File: src/rtl/coh_noc_pkg.sv
// Shared coherent-NoC definitions: snoop/response/data flit layouts, opcodes,
// line-state encodings and the snoop line-state transition helper.
package coh_noc_pkg;

    typedef enum logic [1:0] {
        DIR_INVALID   = 2'b00,
        DIR_SHARED    = 2'b01,
        DIR_EXCLUSIVE = 2'b10,
        DIR_MODIFIED  = 2'b11
    } directory_state_e;

    localparam logic [7:0] SNP_SHARED           = 8'h20;
    localparam logic [7:0] SNP_CLEAN            = 8'h21;
    localparam logic [7:0] SNP_ONCE             = 8'h22;
    localparam logic [7:0] SNP_NOT_SHARED_DIRTY = 8'h23;
    localparam logic [7:0] SNP_UNIQUE           = 8'h24;
    localparam logic [7:0] SNP_CLEAN_SHARED     = 8'h25;
    localparam logic [7:0] SNP_CLEAN_INVALID    = 8'h26;
    localparam logic [7:0] SNP_MAKE_INVALID     = 8'h27;
    localparam logic [7:0] SNP_DVM_OP           = 8'h28;

    // Forwarding snoops 0x30-0x37 behave exactly like 0x20-0x27 at this node.
    localparam logic [7:0] SNP_FWD_FIRST  = 8'h30;
    localparam logic [7:0] SNP_FWD_LAST   = 8'h37;
    localparam logic [7:0] SNP_FWD_OFFSET = 8'h10;

    typedef enum logic [7:0] {
        RSP_LCRD_RETURN = 8'h00,
        RSP_SNP_RESP    = 8'h01,
        RSP_COMP_ACK    = 8'h14
    } rsp_opcode_e;

    typedef enum logic [7:0] {
        DAT_LCRD_RETURN   = 8'h00,
        DAT_SNP_RESP_DATA = 8'h01,
        DAT_COMP_DATA     = 8'h04
    } dat_opcode_e;

    localparam logic [1:0] RESP_I     = 2'b00;
    localparam logic [1:0] RESP_S     = 2'b01;
    localparam logic [1:0] RESP_E     = 2'b10;
    localparam logic [1:0] RESP_M     = 2'b11;
    localparam logic [1:0] RESP_ERROR = 2'b11;

    typedef enum logic [1:0] {
        ACT_LOOKUP,
        ACT_DVM,
        ACT_ERROR
    } snp_action_e;

    typedef enum logic [2:0] {
        S_IDLE,
        S_LOOKUP,
        S_WAIT,
        S_SEND_RSP,
        S_SEND_DAT
    } snp_fsm_e;

    typedef struct packed {
        logic [3:0]  qos;
        logic [7:0]  tgt_id;
        logic [7:0]  src_id;
        logic [11:0] txn_id;
        logic [7:0]  fwd_node_id;
        logic [11:0] fwd_txn_id;
        logic [7:0]  opcode;
        logic [47:0] addr;
        logic        ns;
        logic        do_not_go_to_sd;
        logic        ret_to_src;
        logic        trace_tag;
    } snp_flit_t;

    typedef struct packed {
        logic [3:0]  qos;
        logic [7:0]  tgt_id;
        logic [7:0]  src_id;
        logic [11:0] txn_id;
        rsp_opcode_e opcode;
        logic [1:0]  resp_err;
        logic [1:0]  resp;
        logic [2:0]  fwd_state;
        logic [11:0] dbid;
        logic [3:0]  pcrd_type;
        logic        trace_tag;
    } rsp_flit_t;

    typedef struct packed {
        logic [3:0]   qos;
        logic [7:0]   tgt_id;
        logic [7:0]   src_id;
        logic [11:0]  txn_id;
        logic [7:0]   home_node_id;
        dat_opcode_e  opcode;
        logic [1:0]   resp_err;
        logic [1:0]   resp;
        logic [2:0]   fwd_state;
        logic [11:0]  dbid;
        logic [1:0]   ccid;
        logic [1:0]   data_id;
        logic         trace_tag;
        logic [63:0]  be;
        logic [511:0] data;
    } dat_flit_t;

    function automatic logic [1:0] state_to_resp(input directory_state_e s);
        case (s)
            DIR_SHARED:    return RESP_S;
            DIR_EXCLUSIVE: return RESP_E;
            DIR_MODIFIED:  return RESP_M;
            default:       return RESP_I;
        endcase
    endfunction

    // An invalid line never gains a state, whatever the snoop asks for.
    function automatic directory_state_e next_line_state(input logic [7:0] base_op,
                                                         input directory_state_e cur);
        if (cur == DIR_INVALID) return DIR_INVALID;
        case (base_op)
            SNP_SHARED, SNP_CLEAN, SNP_NOT_SHARED_DIRTY, SNP_CLEAN_SHARED: return DIR_SHARED;
            SNP_UNIQUE, SNP_CLEAN_INVALID, SNP_MAKE_INVALID:               return DIR_INVALID;
            default:                                                       return cur;
        endcase
    endfunction

endpackage

File: src/rtl/chi_snp_responder.sv
// Single-outstanding CHI snoop responder: looks the line up, updates its state
// and answers with SnpResp or SnpRespData.
module chi_snp_responder
    import coh_noc_pkg::*;
#(
    parameter logic [7:0] NODE_ID = 8'h00
) (
    input  logic             clk,
    input  logic             rst,
    input  logic             snp_valid,
    output logic             snp_ready,
    input  snp_flit_t        snp_flit,
    output logic             lookup_valid,
    output logic [44:0]      lookup_addr,
    input  logic             lookup_resp_valid,
    input  directory_state_e lookup_state,
    input  logic [511:0]     lookup_data,
    output logic             upd_valid,
    output logic [44:0]      upd_addr,
    output directory_state_e upd_state,
    output logic             rsp_valid,
    input  logic             rsp_ready,
    output rsp_flit_t        rsp_flit,
    output logic             dat_valid,
    input  logic             dat_ready,
    output dat_flit_t        dat_flit,
    output logic             busy,
    output logic [15:0]      snp_count
);

    snp_fsm_e         state_q, state_d;
    logic [7:0]       src_q, src_d;
    logic [11:0]      txn_q, txn_d;
    logic             trace_q, trace_d;
    logic [44:0]      addr_q, addr_d;
    logic [7:0]       base_q, base_d;
    logic [15:0]      count_q, count_d;
    logic             rsp_valid_q, rsp_valid_d;
    logic             dat_valid_q, dat_valid_d;
    rsp_flit_t        rsp_flit_q, rsp_flit_d;
    dat_flit_t        dat_flit_q, dat_flit_d;
    logic [7:0]       in_base;
    directory_state_e line_next;
    logic             unused_snp_fields;

    function automatic logic [7:0] normalize_opcode(input logic [7:0] op);
        if (op >= SNP_FWD_FIRST && op <= SNP_FWD_LAST) return op - SNP_FWD_OFFSET;
        return op;
    endfunction

    function automatic snp_action_e decode_action(input logic [7:0] base);
        if (base == SNP_DVM_OP) return ACT_DVM;
        if (base >= SNP_SHARED && base <= SNP_MAKE_INVALID) return ACT_LOOKUP;
        return ACT_ERROR;
    endfunction

    function automatic rsp_flit_t build_rsp(input logic [7:0] src, input logic [11:0] txn,
                                            input logic trace, input logic [1:0] resp);
        rsp_flit_t r;
        r           = '0;
        r.tgt_id    = src;
        r.src_id    = NODE_ID;
        r.txn_id    = txn;
        r.opcode    = RSP_SNP_RESP;
        r.resp      = resp;
        r.trace_tag = trace;
        return r;
    endfunction

    function automatic dat_flit_t build_dat(input logic [7:0] src, input logic [11:0] txn,
                                            input logic trace, input logic [1:0] resp,
                                            input logic [511:0] data);
        dat_flit_t d;
        d              = '0;
        d.tgt_id       = src;
        d.src_id       = NODE_ID;
        d.txn_id       = txn;
        d.home_node_id = src;
        d.opcode       = DAT_SNP_RESP_DATA;
        d.resp         = resp;
        d.trace_tag    = trace;
        d.be           = '1;
        d.data         = data;
        return d;
    endfunction

    assign unused_snp_fields = ^{snp_flit.qos, snp_flit.tgt_id, snp_flit.fwd_node_id,
                                 snp_flit.fwd_txn_id, snp_flit.addr[2:0], snp_flit.ns,
                                 snp_flit.do_not_go_to_sd, snp_flit.ret_to_src};

    always_comb begin
        state_d     = state_q;
        src_d       = src_q;
        txn_d       = txn_q;
        trace_d     = trace_q;
        addr_d      = addr_q;
        base_d      = base_q;
        count_d     = count_q;
        rsp_valid_d = rsp_valid_q;
        dat_valid_d = dat_valid_q;
        rsp_flit_d  = rsp_flit_q;
        dat_flit_d  = dat_flit_q;
        upd_valid   = 1'b0;
        in_base     = normalize_opcode(snp_flit.opcode);
        line_next   = next_line_state(base_q, lookup_state);

        case (state_q)
            S_IDLE: begin
                if (snp_valid) begin
                    src_d   = snp_flit.src_id;
                    txn_d   = snp_flit.txn_id;
                    trace_d = snp_flit.trace_tag;
                    addr_d  = snp_flit.addr[47:3];
                    base_d  = in_base;
                    if (count_q != 16'hFFFF) count_d = count_q + 16'd1;
                    case (decode_action(in_base))
                        ACT_DVM: begin
                            rsp_flit_d  = build_rsp(snp_flit.src_id, snp_flit.txn_id,
                                                    snp_flit.trace_tag, RESP_I);
                            rsp_valid_d = 1'b1;
                            state_d     = S_SEND_RSP;
                        end
                        ACT_ERROR: begin
                            rsp_flit_d  = build_rsp(snp_flit.src_id, snp_flit.txn_id,
                                                    snp_flit.trace_tag, RESP_ERROR);
                            rsp_valid_d = 1'b1;
                            state_d     = S_SEND_RSP;
                        end
                        default: state_d = S_LOOKUP;
                    endcase
                end
            end
            S_LOOKUP: state_d = S_WAIT;
            S_WAIT: begin
                // Dirty data leaves with the response unless the snoop discards it.
                if (lookup_resp_valid) begin
                    upd_valid = (line_next != lookup_state);
                    if (lookup_state == DIR_MODIFIED && base_q != SNP_MAKE_INVALID) begin
                        dat_flit_d  = build_dat(src_q, txn_q, trace_q,
                                                state_to_resp(line_next), lookup_data);
                        dat_valid_d = 1'b1;
                        state_d     = S_SEND_DAT;
                    end else begin
                        rsp_flit_d  = build_rsp(src_q, txn_q, trace_q, state_to_resp(line_next));
                        rsp_valid_d = 1'b1;
                        state_d     = S_SEND_RSP;
                    end
                end
            end
            S_SEND_RSP: begin
                if (rsp_ready) begin
                    rsp_valid_d = 1'b0;
                    state_d     = S_IDLE;
                end
            end
            S_SEND_DAT: begin
                if (dat_ready) begin
                    dat_valid_d = 1'b0;
                    state_d     = S_IDLE;
                end
            end
            default: state_d = S_IDLE;
        endcase
    end

    always_ff @(posedge clk or posedge rst) begin
        if (rst) begin
            state_q     <= S_IDLE;
            src_q       <= '0;
            txn_q       <= '0;
            trace_q     <= 1'b0;
            addr_q      <= '0;
            base_q      <= '0;
            count_q     <= '0;
            rsp_valid_q <= 1'b0;
            dat_valid_q <= 1'b0;
            rsp_flit_q  <= '0;
            dat_flit_q  <= '0;
        end else begin
            state_q     <= state_d;
            src_q       <= src_d;
            txn_q       <= txn_d;
            trace_q     <= trace_d;
            addr_q      <= addr_d;
            base_q      <= base_d;
            count_q     <= count_d;
            rsp_valid_q <= rsp_valid_d;
            dat_valid_q <= dat_valid_d;
            rsp_flit_q  <= rsp_flit_d;
            dat_flit_q  <= dat_flit_d;
        end
    end

    assign snp_ready    = (state_q == S_IDLE);
    assign busy         = (state_q != S_IDLE);
    assign lookup_valid = (state_q == S_LOOKUP);
    assign lookup_addr  = addr_q;
    assign upd_addr     = addr_q;
    assign upd_state    = line_next;
    assign rsp_valid    = rsp_valid_q;
    assign dat_valid    = dat_valid_q;
    assign rsp_flit     = rsp_flit_q;
    assign dat_flit     = dat_flit_q;
    assign snp_count    = count_q;

endmodule
File: config.mk
export PLATFORM = asap7
export DESIGN_NAME = chi_snp_responder
export DESIGN_NICKNAME = d
export VERILOG_FILES = /design/src/rtl/coh_noc_pkg.sv /design/src/rtl/chi_snp_responder.sv
export SDC_FILE = /design/constraint.sdc
export NUM_CORES = 2
export LEC_CHECK = 0
export ABC_CLOCK_PERIOD_IN_PS = 4270
export BUFFER_PORTS_ARGS = -buffer_cell BUFx4_ASAP7_75t_R
export CORE_AREA = 1 1 48.3 48.5
export CORNER = TC
export CTS_CLUSTER_SIZE = 14
export DETAILED_ROUTE_END_ITERATION = 16
export DIE_AREA = 0 0 49.3 49.5
export GPL_TIMING_DRIVEN = 0
export PLACE_DENSITY = 0.42
export SLEW_MARGIN = 40
export SYNTH_ARGS = -nofsm -noshare
export SYNTH_HDL_FRONTEND = slang
export SYNTH_SLANG_ARGS = --single-unit
export TNS_END_PERCENT = 20
File: constraint.sdc
# times in ps, capacitances in fF
create_clock -name clk -period 4270 [get_ports clk]
set_input_delay 854 -clock clk [delete_from_list [all_inputs] [get_ports clk]]
set_output_delay 854 -clock clk [all_outputs]
set_load 5 [all_outputs]
==> impl_metrics.toml <==
[die]
core_area_um2 = 2233
std_cell_rows = 175
ios = 1458
die_area_um2 = 2440
die_w_um = 49.30
chipHeight_um = 49.50
initial_core_util_pct = 19.71

[worst_setup_path]
r2r_slack_ps = 3882
crit_path_max_fanout = 3
required_ps = 3416
rr_startpoint = "base_q[7]"
element_type_at_the_critical_path_start = "input pin"
critPathCaptureType = "output port"
critPathKind = "in -> out"
timing.rr.end = "dat_flit[617]"
worst-r2r-cell-count = 7
cp_data_arrival_time_ps = 1000

[run]
maxCapViolations = 0

[sta]
totalNegativeSetupSlack_ps = 0
slew_headroom_pct = 64.72
hold_violations = 0
worst_hold_slack_ps = 56.41
actual_transition_at_the_worst_max_transition_pin_ps = 112.9
setup_repair_after_global_routing_missed_its_margin = "false"
worst_clock_skew_ps = 11.00
finalSetupViolations = 0
drv_slew = 0
finalCriticalPeriod_ps = 1854
timing.fmax_ghz = 0.5394
finalCritPeriodShare_pct = 43.42

[pwr]
power.share.combinational_pct = 53.8
power.net_switching_uw = 460.1
leakagePower_nw = 567.2
intPower_uw = 731.6
seq_power_share_pct = 29.6
power.total_mw = 1.192
power_switching_share_pct = 38.59
peakVddDrop_uv = 481.2
p_per_area_nw_per_um2 = 1824
clkPwrFrac_pct = 16.6

[synthesis]
yosys.cell_count.top_type = "DFFASRHQNx1"
netlist.area_leader.share_pct = 56.43
yosys_warnings = 1
synth_cell_types = 33
synth_seq_cells = 655
asr_flop_ratio_synth_pct = 100.0
synth_common_cells = "655 x DFFASRHQNx1, 639 x INVx1, 634 x OA21x2"
cell_taking_the_most_area_after_synthesis = "DFFASRHQNx1"
synth-main-ff-cell = "DFFASRHQNx1"
ys_top_cells_by_area = "DFFASRHQNx1 56%, OA21x2 15%, OR2x2 10%, INVx1 6.4%, BUFx2 5.5%"
seq_area_frac_synth_pct = 56.43
cells_after_synth = 3061
mappedNetlistArea_um2 = 440.0
syn-mean-instance-area_um2 = 0.1437

[status]
status = "finished clean"

[detailed_routing]
drt_first_pass_iters = 4
viasPerCell = 6.343
detailroute.via_count = 35880
routed_wirelength_um = 20620
drtIter0Drc = 477
detail-route-antenna-nets = 0
drc = 0
route.detailed.wl_per_inst_um = 3.644

[clocking]
cts_root_buf = "BUFx16f"
cts_num_sinks = 655
tritoncts.num_buffers = 53
postCtsSetupBuffers = 0
clock_tree.htree_level_count = 2
clk_latency_ps = 94
cts.hold.buffers_added = 0
cts_tree = "built"
post_cts.resized_instances = 0
clk_pin_slew_ps = 15
ctsLongestPathBuffers = 3

[min_path]
hold_start = "rsp_flit[36]"
hold_depth = 1
worstHoldEndpoint = "rsp_flit[36]"
min-delay-path-class = "reg -> reg"

[layout]
flow.area_growth_from_synthesis_pct = 48.57
share_of_cells_above_drive_strength_1_pct = 56.58
insertedDiodeCount = 0
multiInputGateArea_um2 = 136.3
n_fill_cell = 10630
finish.instance_area_um2 = 653.7
seq_area_um2 = 248.3
finalNetCount = 5846

[global_route]
grt_pass1_vias = 31830
grt_first_pass_wirelength_um = 26850
groute.usage.overall_pct = 9.749
largest_net_degree_at_the_start_of_global_routing = 36
grt.overflow.total = 0

[placement]
dp_hpwl_um = 17520
gpl.final_weighted_congestion = 0.6373
portBuffers = 1339
post_dp_cell_area_um2 = 629.6
==> worst max-delay path, stage by stage <==
cell and delay [ps]:
BUFx4 22, INVx1 8, OR3x1 39, AOI211x1 33
BUFx4 41
==> layer usage <==
metal	vias up	track usage [%]	part of all wire [%]	wire, um
M1	12630	-	-	-
M2	19840	18.73	34	6913
M3	2464	17.21	41	8469
M4	930	7.496	15	3186
M5	20	5.301	9.9	2040
M6	0	0	0.019	4
M7	-	0	0	0
==> worst max-delay path by stage <==
| stage | slack, ps | end | cells past startpoint | startpoint |
|---|---|---|---|---|
| final | 2416 | upd_valid | 5 | lookup_resp_valid |
| after global routing | 2408 | upd_valid | 5 | lookup_resp_valid |
| after CTS | 2408 | upd_valid | 5 | lookup_resp_valid |
| after detailed placement | 2408 | upd_valid | 5 | lookup_resp_valid |
| after global placement | 733 | lookup_addr[26] | 2 | rst |
| after floorplan | 1581 | base_q[0] | 1 | rst |
==> kinds of logic after synthesis <==
logic type / after synthesis / share of synthesized area (%)
buffers and inverters: 994 / 12.56
AND/OR/NAND/NOR: 703 / 14.26
AO/OA/AOI/OAI: 699 / 16.43
flip-flops: 655 / 56.43
XOR/XNOR: 8 / 0.2949
other: 2 / 0.01988
==> final cells by class <==
class                      instances  share of cell area (%)
inverter                         639                   4.285
multi-input combinational       1410                   20.86
clock buffer                      57                   3.629
sequential                       655                   37.98
buffer                           355                   4.180
clock inverter                     3                 0.05576
timing repair buffer            1365                   22.14
tie                              735                   4.918
tap                              438                   1.954
==> registers in the layout (all words and copies together) (netlist names) <==
signal / count
base_q: 8
dat_flit: 536
dat_valid: 1
lookup_addr: 45
rsp_flit: 24
rsp_valid: 1
snp_count: 16
src_q: 8
state_q: 3
trace_q: 1
txn_q: 12
==> through the flow <==
step / instances / setup WS (ps) / util, %
global route: 5657 / 2408 / 29.28
global placement: 5571 / 733.3 / 27.84
CTS: 5657 / 2408 / 29.28
detailed placement: 5597 / 2408 / 28.20
floorplan: 3794 / 1581 / -
finish: 5657 / 2416 / 29.28
==> power by group through the flow <==
| stage | clock network [mW] | registers, mW | logic, mW |
|---|---|---|---|
| CTS | 0.201 | 0.353 | 0.651 |
| finish | 0.198 | 0.353 | 0.641 |
| global placement | 0 | 0.370 | 0.647 |
| detailed placement | 0 | 0.357 | 0.649 |
| global route | 0.208 | 0.357 | 0.668 |
| floorplan | 0 | 0.362 | 0.398 |
==> cell usage in the layout, fill, tap and decap left out, types with 2 or more instances in the layout <==
cell type and n:
NAND2x1 51, AND3x1 8, AO21x1 10, INVx8 2, AND2x2 6, OA22x2 2
AND4x1 4, TIEHIx1 655, BUFx3 8, OR3x1 63, BUFx16f 28, XNOR2x2 7
OA21x2 634, BUFx24 50, BUFx2 331, INVx1 637, OR5x1 4, BUFx12f 2
TIELOx1 80, OAI21x1 46, BUFx4 1339, DFFASRHQNx1 655, NOR2x1 8, AOI21x1 4
BUFx6f 15, OR4x1 34, NOR3x1 3, OR2x2 518
Note: power is estimated with default switching activity, not from simulation.
